<file path="src/rtl/risc_pkg.sv">
// Shared definitions for the RISC execute datapath: function encodings,
// default widths and the shift-stage occupancy encoding.
package risc_pkg;

   localparam int WIDTH_DEF = 32;
   localparam int TAGW_DEF  = 5;
   localparam int SHAMT_W   = 5;

   typedef enum logic [1:0] {
      FUNC_SLL  = 2'b00,
      FUNC_SRL  = 2'b01,
      FUNC_PASS = 2'b10,
      FUNC_RSVD = 2'b11
   } func_t;

   // Bit 1 is S1 (operand) valid, bit 0 is S2 (result) valid.
   typedef enum logic [1:0] {
      OCC_EMPTY  = 2'b00,
      OCC_S2ONLY = 2'b01,
      OCC_S1ONLY = 2'b10,
      OCC_FULL   = 2'b11
   } occ_t;

endpackage

</file>
<file path="src/rtl/shift_decode.sv">
// Maps the held function and shift amount onto the Shifter direction controls
// and flags shift amounts that fall outside the datapath width.
module shift_decode
   import risc_pkg::*;
#(
   parameter int WIDTH = WIDTH_DEF
) (
   input  logic                     vld,
   input  logic [1:0]               func,
   input  logic [WIDTH-1:SHAMT_W]   d2_hi,
   output logic                     sli,
   output logic                     sri,
   output logic                     ovf
);

   logic big;

   assign big = |d2_hi;

   // PASS and the reserved code leave the Shifter transparent and never overflow.
   always_comb begin
      sli = 1'b0;
      sri = 1'b0;
      ovf = 1'b0;
      if (vld) begin
         case (func)
            FUNC_SLL: begin
               sli = 1'b1;
               ovf = big;
            end
            FUNC_SRL: begin
               sri = 1'b1;
               ovf = big;
            end
            default: ;
         endcase
      end
   end

endmodule

</file>
<file path="src/rtl/shift_stage.sv">
// Two-entry shift execute stage: latches operands, drives the shared external
// Shifter, captures its result and hands it to writeback over valid/ready.
module shift_stage
   import risc_pkg::*;
#(
   parameter int WIDTH = WIDTH_DEF,
   parameter int TAGW  = TAGW_DEF
) (
   input  logic             CLK,
   input  logic             RST,
   input  logic             InValid,
   output logic             InReady,
   input  logic [1:0]       Func,
   input  logic [WIDTH-1:0] InD1,
   input  logic [WIDTH-1:0] InD2,
   input  logic [TAGW-1:0]  InRd,
   output logic [WIDTH-1:0] ShD1,
   output logic [WIDTH-1:0] ShD2,
   output logic             ShSLI,
   output logic             ShSRI,
   input  logic [WIDTH-1:0] ShDOut,
   output logic             OutValid,
   input  logic             OutReady,
   output logic [WIDTH-1:0] OutData,
   output logic [TAGW-1:0]  OutRd,
   output logic             OutZero,
   output logic             OutOvf
);

   occ_t             occ;
   logic             vld_p1, vld_p2;
   logic             s2_free, accept, move, drain;
   logic             nxt_v1, nxt_v2;
   logic [1:0]       func_p1;
   logic [WIDTH-1:0] d1_p1, d2_p1;
   logic [TAGW-1:0]  rd_p1;
   logic             sli, sri, ovf;
   logic [WIDTH-1:0] res;
   logic [WIDTH-1:0] data_p2;
   logic [TAGW-1:0]  rd_p2;
   logic             zero_p2, ovf_p2;

   // An out-of-range shift amount forces the result to zero.
   function automatic logic [WIDTH-1:0] sat_ovf(input logic o, input logic [WIDTH-1:0] x);
      return o ? '0 : x;
   endfunction

   assign vld_p1  = occ[1];
   assign vld_p2  = occ[0];
   assign s2_free = !vld_p2 || OutReady;
   assign InReady = !vld_p1 || s2_free;
   assign accept  = InValid && InReady;
   assign move    = vld_p1 && s2_free;
   assign drain   = vld_p2 && OutReady;
   assign nxt_v1  = accept || (vld_p1 && !move);
   assign nxt_v2  = move || (vld_p2 && !drain);

   always_ff @(posedge CLK or posedge RST) begin
      if (RST) occ <= OCC_EMPTY;
      else     occ <= occ_t'({nxt_v1, nxt_v2});
   end

   // ---- p1: operand register feeding the Shifter ----
   always_ff @(posedge CLK or posedge RST) begin
      if (RST) begin
         func_p1 <= FUNC_PASS;
         d1_p1   <= '0;
         d2_p1   <= '0;
         rd_p1   <= '0;
      end else if (accept) begin
         func_p1 <= Func;
         d1_p1   <= InD1;
         d2_p1   <= InD2;
         rd_p1   <= InRd;
      end
   end

   shift_decode #(.WIDTH(WIDTH)) u_decode (
      .vld   (vld_p1),
      .func  (func_p1),
      .d2_hi (d2_p1[WIDTH-1:SHAMT_W]),
      .sli   (sli),
      .sri   (sri),
      .ovf   (ovf)
   );

   assign ShD1  = d1_p1;
   assign ShD2  = d2_p1;
   assign ShSLI = sli;
   assign ShSRI = sri;
   assign res   = sat_ovf(ovf, ShDOut);

   // ---- p2: result register presented to writeback ----
   always_ff @(posedge CLK or posedge RST) begin
      if (RST) begin
         data_p2 <= '0;
         rd_p2   <= '0;
         zero_p2 <= 1'b1;
         ovf_p2  <= 1'b0;
      end else if (move) begin
         data_p2 <= res;
         rd_p2   <= rd_p1;
         zero_p2 <= (res == '0);
         ovf_p2  <= ovf;
      end
   end

   assign OutValid = vld_p2;
   assign OutData  = data_p2;
   assign OutRd    = rd_p2;
   assign OutZero  = zero_p2;
   assign OutOvf   = ovf_p2;

endmodule
</file>
<file path="config.mk">
export PLATFORM = ihp-sg13g2
export DESIGN_NAME = shift_stage
export DESIGN_NICKNAME = d
export VERILOG_FILES = /design/src/rtl/risc_pkg.sv /design/src/rtl/shift_decode.sv /design/src/rtl/shift_stage.sv
export SDC_FILE = /design/constraint.sdc
export NUM_CORES = 1
export LEC_CHECK = 0
export BUFFER_PORTS_ARGS = -buffer_cell sg13g2_buf_2
export CAP_MARGIN = 20
export CORE_UTILIZATION = 44
export DETAILED_ROUTE_END_ITERATION = 16
export PLACE_DENSITY = 0.81
export SYNTH_ARGS = -nofsm -noshare
export SYNTH_HDL_FRONTEND = slang
export SYNTH_SLANG_ARGS = --single-unit
</file>
<file path="constraint.sdc">
create_clock -name CLK -period 2.6 [get_ports CLK]
set_input_delay 0.39 -clock CLK [delete_from_list [all_inputs] [get_ports CLK]]
set_output_delay 0.39 -clock CLK [all_outputs]
set_load 0.02 [all_outputs]
</file>
<file path="ihp-sg13g2_excerpts/config.mk">
# From ihp-sg13g2/config.mk (excerpt)
# A value set with ?= is a default, which the design's own settings replace.
export DONT_USE_CELLS += \
sg13g2_lgcp_1 \
sg13g2_sighold \
sg13g2_slgcp_1 \
sg13g2_dfrbp_2
export CORE_MARGIN ?= 17.5
export PLACE_DENSITY ?= 0.65
export MIN_ROUTING_LAYER    ?= Metal2
export MAX_ROUTING_LAYER    ?= Metal5
</file>
<file path="ihp-sg13g2_excerpts/tech.lef">
# From ihp-sg13g2/lef/sg13g2_tech.lef (excerpt)
LAYER Metal1
  TYPE ROUTING ;
  DIRECTION HORIZONTAL ;
  PITCH 0.42 ;
  WIDTH 0.16 ;
END Metal1
LAYER Metal2
  TYPE ROUTING ;
  DIRECTION VERTICAL ;
  PITCH 0.48 ;
  WIDTH 0.20 ;
END Metal2
LAYER Metal3
  TYPE ROUTING ;
  DIRECTION HORIZONTAL ;
  PITCH 0.42 ;
  WIDTH 0.20 ;
END Metal3
LAYER Metal4
  TYPE ROUTING ;
  DIRECTION VERTICAL ;
  PITCH 0.48 ;
  WIDTH 0.20 ;
END Metal4
LAYER Metal5
  TYPE ROUTING ;
  DIRECTION HORIZONTAL ;
  PITCH 0.42 ;
  WIDTH 0.20 ;
END Metal5
# From ihp-sg13g2/lef/sg13g2_stdcell.lef (excerpt)
SITE CoreSite
  CLASS CORE ;
  SIZE 0.48 BY 3.78 ;
END CoreSite
</file>
<file path="ihp-sg13g2_excerpts/setRC.tcl">
# From ihp-sg13g2/setRC.tcl (excerpt)
# kohm/um and pF/um, for estimates until the routed wires are extracted.
set_layer_rc -layer Metal2 -resistance 2.53519E-03 -capacitance 1.69121E-04
set_layer_rc -layer Metal3 -resistance 1.54329E-03 -capacitance 1.82832E-04
set_layer_rc -layer Metal4 -resistance 6.31424E-04 -capacitance 1.66454E-04
set_layer_rc -layer Metal5 -resistance 6.84051E-04 -capacitance 8.57431E-05
set_wire_rc -signal -resistance 2.07259E-03 -capacitance 1.73072E-04
set_wire_rc -clock -resistance 2.48603E-03 -capacitance 1.44812E-04
</file>
<file path="ihp-sg13g2_excerpts/cells.lib">
/* Excerpt of the cell library that the flow read, with its values unchanged. Cells: for some kinds
   of gate, the type with the most instances after synthesis. Some cells of the worst setup path
   after layout are included. Some of that path's arcs have their delay table, with only the index
   points near the path's slews and loads. Other cells, attributes and tables are omitted. */
/* ihp-sg13g2/lib/sg13g2_stdcell_typ_1p20V_25C.lib */
library (sg13g2_stdcell_typ_1p20V_25C) {
  delay_model : table_lookup;
  capacitive_load_unit (1,pf);
  leakage_power_unit : "1pW";
  time_unit : "1ns";
  voltage_unit : "1V";
  nom_temperature : 25;
  nom_voltage : 1.2;
  operating_conditions (sg13g2_stdcell_typ_1p20V_25C) {
    process : 1;
    temperature : 25;
    voltage : 1.2;
  }
  lu_table_template (TIMING_DELAY_7x7ds1) {
    variable_1 : input_net_transition;
    variable_2 : total_output_net_capacitance;
  }
  cell (sg13g2_a21oi_2) {
    area : 14.5152;
    pin (Y) {
      direction : "output";
      function : "!((A1*A2)+B1)";
      max_capacitance : 0.6;
      timing () {
        related_pin : "A1";
        timing_sense : negative_unate;
        timing_type : combinational;
        cell_fall (TIMING_DELAY_7x7ds1) {
          index_1 ("0.0186, 0.0966");
          index_2 ("0.001, 0.0468");
          values ( \
            "0.0360945, 0.133629", \
            "0.0637239, 0.17566" \
          );
        }
      }
    }
    pin (A1) {
      direction : "input";
      capacitance : 0.00581304;
    }
    pin (A2) {
      direction : "input";
      capacitance : 0.00608028;
    }
    pin (B1) {
      direction : "input";
      capacitance : 0.00564011;
    }
  }
  cell (sg13g2_and4_1) {
    area : 14.5152;
    pin (X) {
      direction : "output";
      function : "(A*B*C*D)";
      max_capacitance : 0.3;
      timing () {
        related_pin : "C";
        timing_sense : positive_unate;
        timing_type : combinational;
        cell_rise (TIMING_DELAY_7x7ds1) {
          index_1 ("0.0186, 0.0966, 0.174, 0.3294");
          index_2 ("0.001, 0.0234, 0.039");
          values ( \
            "0.135677, 0.218892, 0.264012", \
            "0.163985, 0.247489, 0.292928", \
            "0.185561, 0.270213, 0.315775", \
            "0.219531, 0.307341, 0.353256" \
          );
        }
      }
    }
    pin (A) {
      direction : "input";
      capacitance : 0.00236977;
    }
    pin (B) {
      direction : "input";
      capacitance : 0.00249579;
    }
    pin (C) {
      direction : "input";
      capacitance : 0.00249119;
    }
    pin (D) {
      direction : "input";
      capacitance : 0.00249915;
    }
  }
  cell (sg13g2_buf_1) {
    area : 7.2576;
    pin (X) {
      direction : "output";
      function : "A";
      max_capacitance : 0.3;
      timing () {
        related_pin : "A";
        timing_sense : positive_unate;
        timing_type : combinational;
        cell_fall (TIMING_DELAY_7x7ds1) {
          index_1 ("0.0186, 0.0966, 0.174");
          index_2 ("0.0234, 0.039");
          values ( \
            "0.107891, 0.142774", \
            "0.142136, 0.177085", \
            "0.163464, 0.198522" \
          );
        }
      }
    }
    pin (A) {
      direction : "input";
      capacitance : 0.00226339;
    }
  }
  cell (sg13g2_dfrbpq_1) {
    area : 48.9888;
    cell_leakage_power : 510.516;
    pin (Q) {
      direction : "output";
      function : "IQ";
      max_capacitance : 0.3;
      timing () {
        related_pin : "CLK";
        timing_sense : non_unate;
        timing_type : rising_edge;
        cell_fall (TIMING_DELAY_7x7ds1) {
          index_1 ("0.0186, 0.0966");
          index_2 ("0.001, 0.0234, 0.039");
          values ( \
            "0.154285, 0.209118, 0.243731", \
            "0.191894, 0.246853, 0.281603" \
          );
        }
      }
    }
    pin (CLK) {
      direction : "input";
      capacitance : 0.00276968;
    }
    pin (D) {
      direction : "input";
      capacitance : 0.00141962;
    }
    pin (RESET_B) {
      direction : "input";
      capacitance : 0.00508666;
    }
    ff (IQ,IQN) {
      clear : "RESET_B'";
      clocked_on : "CLK";
      next_state : "D";
    }
  }
  cell (sg13g2_mux2_1) {
    area : 18.144;
    cell_leakage_power : 246.339;
    pin (X) {
      direction : "output";
      function : "(!S*A0)+(S*A1)";
      max_capacitance : 0.3;
    }
    pin (A0) {
      direction : "input";
      capacitance : 0.00278055;
    }
    pin (A1) {
      direction : "input";
      capacitance : 0.00288461;
    }
    pin (S) {
      direction : "input";
      capacitance : 0.00505031;
    }
  }
  cell (sg13g2_nand2_1) {
    area : 7.2576;
    cell_leakage_power : 81.2456;
    pin (Y) {
      direction : "output";
      function : "!(A*B)";
      max_capacitance : 0.3;
    }
    pin (A) {
      direction : "input";
      capacitance : 0.00288593;
    }
    pin (B) {
      direction : "input";
      capacitance : 0.00297812;
    }
  }
  cell (sg13g2_o21ai_1) {
    area : 9.072;
    cell_leakage_power : 126.64;
    pin (Y) {
      direction : "output";
      function : "!((A1+A2)*B1)";
      max_capacitance : 0.3;
    }
    pin (A1) {
      direction : "input";
      capacitance : 0.00337155;
    }
    pin (A2) {
      direction : "input";
      capacitance : 0.0033406;
    }
    pin (B1) {
      direction : "input";
      capacitance : 0.00320963;
    }
  }
}
</file>
After elaboration in Yosys (flattened, before gate mapping)
Index checks and enable logic that the tools add are counted.
- equality and inequality tests: 1
- reduce and logical (&&, ||, !) cells: 17
- multiplexer cells: 7
- operator list (operator ; count):
    32-bit logical NOT ; 1
    32-bit two-way mux ; 1
    27-bit OR reduction ; 1
    1-bit two-way mux ; 6
    1-bit logical AND ; 5
    1-bit logical NOT ; 4
    1-bit logical OR ; 4
    2-bit by 1-bit equality test with 1-bit output (second input constant) ; 1
    2-bit logical NOT ; 1
    2-bit OR reduction ; 1
- input bits: 107
- register bits: 112
- word-level logic and storage cells: 34

Depth between registers and ports, before layout
- word-level depth: 6
- mapped depth: 6
- depth with buffers taken out: 4

Hierarchy
A second synthesis with hierarchy kept.
- cells, all modules: 343
- area total of the unflattened synthesis: 8504.1 sq um
- modules (own cells, without submodules) (module ; area an instance (sq um) ; instances ; cells an instance):
    shift_stage ; 8315.4 ; 1 ; 329
    shift_decode ; 188.7 ; 1 ; 14

Least setup slack after synthesis
Ideal clock, no wire load.
- path kind: input to register
- start point: input port OutReady
- end point: register d2_p1[23], in the netlist ShD2[23]
- slack: 1347 ps
- path buffers: 2
- arrival: 1130 ps
- stages: 5
- path through: nand3b_1 -> nand2_1 -> buf_4 -> buf_8 -> mux2_2
- word-level cells in the longest chain between the ends: 3
- RTL lines (item ; line ; text):
    start, declared ; shift_stage.sv:23 ; input logic OutReady,
    1-bit logical OR ; shift_stage.sv:50 ; assign s2_free = !vld_p2 || OutReady;
    1-bit logical OR ; shift_stage.sv:51 ; assign InReady = !vld_p1 || s2_free;
    1-bit logical AND ; shift_stage.sv:52 ; assign accept = InValid && InReady;
    end signal, assigned ; shift_stage.sv:73 ; d2_p1 <= InD2;
    end, declared ; shift_stage.sv:35 ; logic [WIDTH-1:0] d1_p1, d2_p1;
No other way between the ends.
A chain may end at the register's enable or synchronous reset.

Worst setup path in the final report
- start point: register d2_p1[24], in the netlist ShD2[24]
- end point: register data_p2[3], in the netlist OutData[3]
- word-level cells in the longest chain between the ends: 4
- RTL lines (item ; line ; text):
    27-bit OR reduction ; shift_decode.sv:18 ; assign big = |d2_hi;
    1-bit two-way mux ; shift_decode.sv:26 ; case (func)
    1-bit two-way mux ; shift_decode.sv:25 ; if (vld) begin
    32-bit two-way mux ; shift_stage.sv:45 ; return o ? '0 : x;
    end signal, assigned ; shift_stage.sv:101 ; data_p2 <= res;
    end, declared ; shift_stage.sv:39 ; logic [WIDTH-1:0] data_p2;
No other way between the ends.

The excerpt's cells in the synthesized netlist
- cells by type (cell ; count ; area (sq um)):
    dfrbpq_1 ; 112 ; 5486.7
    mux2_1 ; 74 ; 1342.7
    nand2_1 ; 69 ; 500.8
    o21ai_1 ; 35 ; 317.5
    buf_1 ; 2 ; 14.5
    a21oi_2 ; 1 ; 14.5
    and4_1 ; 1 ; 14.5
    other types (14) ; 45 ; 676.8
    all cells ; 339 ; 8368.0

Slew, load and delay along the final worst setup path
Extracted parasitics: loads include the wires, and delays are computed at the effective capacitance, not at the whole load.
- path kind: register to register
- launch clock arrival: 0.3323 ns
- arcs (cell ; pins ; edge in and out ; input wire delay (ns) ; input slew (ns) ; fanout ; load (pF) ; cell delay (ns)):
    dfrbpq_1 ; CLK->Q ; rise->fall ; 0.0000 ; 0.0357 ; 3 ; 0.0196 ; 0.2079
    nor4_2 ; A->Y ; fall->rise ; 0.0003 ; 0.0680 ; 1 ; 0.0070 ; 0.1633
    and4_1 ; C->X ; rise->rise ; 0.0001 ; 0.1214 ; 1 ; 0.0097 ; 0.2033
    a21oi_2 ; A1->Y ; rise->fall ; 0.0001 ; 0.0628 ; 6 ; 0.0332 ; 0.1255
    buf_1 ; A->X ; fall->fall ; 0.0010 ; 0.1152 ; 6 ; 0.0270 ; 0.1551
    buf_1 ; A->X ; fall->fall ; 0.0002 ; 0.0902 ; 6 ; 0.0245 ; 0.1417
    buf_1 ; A->X ; fall->fall ; 0.0002 ; 0.0824 ; 8 ; 0.0350 ; 0.1616
    o21ai_1 ; A1->Y ; fall->rise ; 0.0004 ; 0.1138 ; 1 ; 0.0055 ; 0.1324
- arrival: 1.6257 ns
- data required time: 2.7986 ns
- slack: 1.1730 ns

==> summary.txt <==
Synth
  • Synth top area cells: dfrbpq_1 (66%), mux2_1 (16%), nand2_1 (6.0%)
  • Mean Syn Cell Area: 24.7 um2
  • Leading area contributor after synthesis: dfrbpq_1
  • Post-synthesis sequential area ratio: 65.6%
  • Syn_nets: 446
  • Yosys cell types: 21
  • Synthesized area: approximately 8400 um2
  • Seq cells post-synth: between 100 and 150
  • Post-synth top area share: 65.6%
  • Synth warn: 1
  • Syn Inst Count: 339

STA
  • Clk_skew: between 2 and 3 ps
  • Max-fanout violation count: 1
  • Slew @ Worst Pin: around 250 ps
  • Setup repair after global routing missed its margin: no
  • Fin crit share: 54.9%
  • Final setup violation count: 0
  • Min Tclk post-route: 1430 ps
  • Max-slew headroom: 90.2%
  • Max Freq: 0.701 GHz
  • Fin. max-slew vios: 0
  • Post-route setup slack: approximately 1200 ps
  • Final hold violations: 0
  • Setup_tns: 0 ps

Placed design
  • Placed cell areas: 10300 um2
  • Final GP Congestion: 0.594
  • Detailed Place HPWL: 15400 um
  • Port bufs: 213
  • Dpl ws: 966 ps
  • Cells after DPL: 579

Route
  • Detailed Routing Iterations Pass 1: 4
  • DRC: 0
  • DRT iter0 DRCs: 141
  • Per-cell routed wire length: between 30 and 40 um
  • Via/cell ratio: ~5.6
  • Antenna viol nets, final: 0
  • Routed wire length: about 18000 um
  • Via count: 3364

CTS
  • Skew-Pair Late Insertion Delay: 330 ps
  • Clk slew on worst S/H paths: roughly 40 ps
  • Clock root buffer: buf_4
  • CTS sink cnt: 112
  • Post-CTS Hold Buffers: 0
  • H-tree levels: 4
  • CTS resizes: 0
  • Total CTS buffers: 17
  • Post-CTS setup buffers: 0
  • CTS tree: done
  • Clock buffer depth: 2

Critical path
  • CP startpoint: ShD2[24]
  • Biggest cell delay along the critical path: around 210 ps
  • CP top delay family: buffers and inverters
  • Crit Reg-Reg Startpoint: ShD2[24]
  • Critical Path Most Common Cell: buf_1
  • R2r setup slk: ~1200 ps
  • Bufs and invs on worst path: 3
  • CP Capture Type: register
  • CP Class: register to register
  • Critical Path Source Type: register
  • Arrival time worst endpoint: 1630 ps
  • Worst path slowest cell: dfrbpq_1
  • Critical Path RT: 2800 ps
  • Crit-path max FO: 8
  • CP Cell Sequence: nor4_2 -> and4_1 -> a21oi_2 -> buf_1 -> buf_1 -> buf_1 -> o21ai_1

Floorplan
  • Die width: between 150 and 200 um
  • Tapcells: 0
  • Starting density of the core: approximately 45%
  • Core area: ~19000 um2
  • I/O pin count: 214
  • Die height: roughly 170 um
  • Num rows: 36
  • Die ar.: around 30000 um2

Global route
  • Initial antenna violation count: 0
  • Vias in the first global route: 3690
  • GR Util Metal3: 12.5%
  • Pin count of the biggest net entering global routing: 17
  • Grt ovf: 0
  • Top Usage Layer GRT: Metal2
  • Metal2 global-route usage: around 22%
  • GR Metal4 Demand/Resource: 0%
  • GRT Util Overall: 8.24%
  • Wire length of the first global-routing pass: 27600 um

Status
  • Failing checks: fanout limit
  • Status: finished with violations

Power and ir drop
  • P per Cell Area: 400 nW/um2
  • Leakage: 0.578 uW
  • VDD IR max: 5360 uV

Layout
  • Commonest non-fill, non-tap cell in the layout: buf_2
  • Layout cell share with drive strength beyond 1: 40.1%
  • Final Non-Filler Cells: 596
  • Net count, final: 705
  • Antenna cell count: 0
  • Commonest cells after routing, fill and taps aside: buf_2 (215), dfrbpq_1 (112), mux2_1 (74)
  • Design area: 10700 um2
  • Filler Cells Inserted: 971
  • Area grow syn2layout: 27.8%

Run
  • Maxcap violations: 0

Worst hold path
  • Min-delay src: Func[1]
  • Hold/Removal Path Class: primary input to register
## final timing paths
path,to,depth (start not counted)
worst min-delay path,func_p1[1],2
worst max register to register,OutData[3],7
worst min register to register,OutData[22],2
worst max-delay path,OutData[3],7
max in group asynchronous,ShD1[26],5
min in group asynchronous,ShD2[1],2
## metal layers
metal / wire length [um] / part of all wire [%]
Metal3: 7850 / 43
Metal5: 0 / 0
Metal4: 113 / 0.62
Metal2: 10300 / 56
## layout make-up
cell class / count / area [um2] / area share [%]
clock buffers: 17 / 392 / 3.67
inverters: 2 / 10.9 / 0.102
multi-input cells: 207 / 2540 / 23.7
flip-flops and latches: 112 / 5490 / 51.3
repair buffers: 258 / 2260 / 21.2
## registers in the layout (all words and copies together), names as in the netlist
signal   cells
OutData     32
ShD1        32
ShD2        32
OutRd        5
rd_p1        5
func_p1      2
occ          2
OutOvf       1
OutZero      1
## stage by stage
| step | total power, uW | util (%) | hold WS, ps |
|---|---|---|---|
| floorplan | 3150 | - | 262 |
| global placement | 3440 | 55.1 | 271 |
| detailed placement | 3470 | 55.1 | 275 |
| CTS | 4310 | 57.2 | 181 |
| global route | 4440 | 57.2 | 175 |
| finish | 4280 | 57.2 | 200 |
## cells by family (layout without fill, tap and decap cells)
group | after synthesis | in the layout | synth area share (%)
multiplexers | 76 | 76 | 16.5
flip-flops | 112 | 112 | 65.6
AND/OR/NAND/NOR | 95 | 95 | 9.84
AO/OA/AOI/OAI | 36 | 36 | 3.97
buffers and inverters | 20 | 277 | 4.10
## cell usage after synthesis
cell / count
inv_1: 2
buf_4: 5
nand2b_1: 3
mux2_2: 2
and2_1: 1
nor3_1: 1
o21ai_1: 35
nor2_1: 1
nand3b_1: 1
buf_2: 1
nand4_1: 2
dfrbpq_1: 112
a21oi_2: 1
buf_1: 2
buf_8: 10
nor4_2: 4
nand2_1: 69
and4_1: 1
nor4_1: 10
mux2_1: 74
and3_1: 2
## power breakdown
group,internal (uW),switching (uW)
Clock,464,381
Combinational,320,371
Sequential,2630,105
Total,3420,858
(Power assumes the default switching activity.)
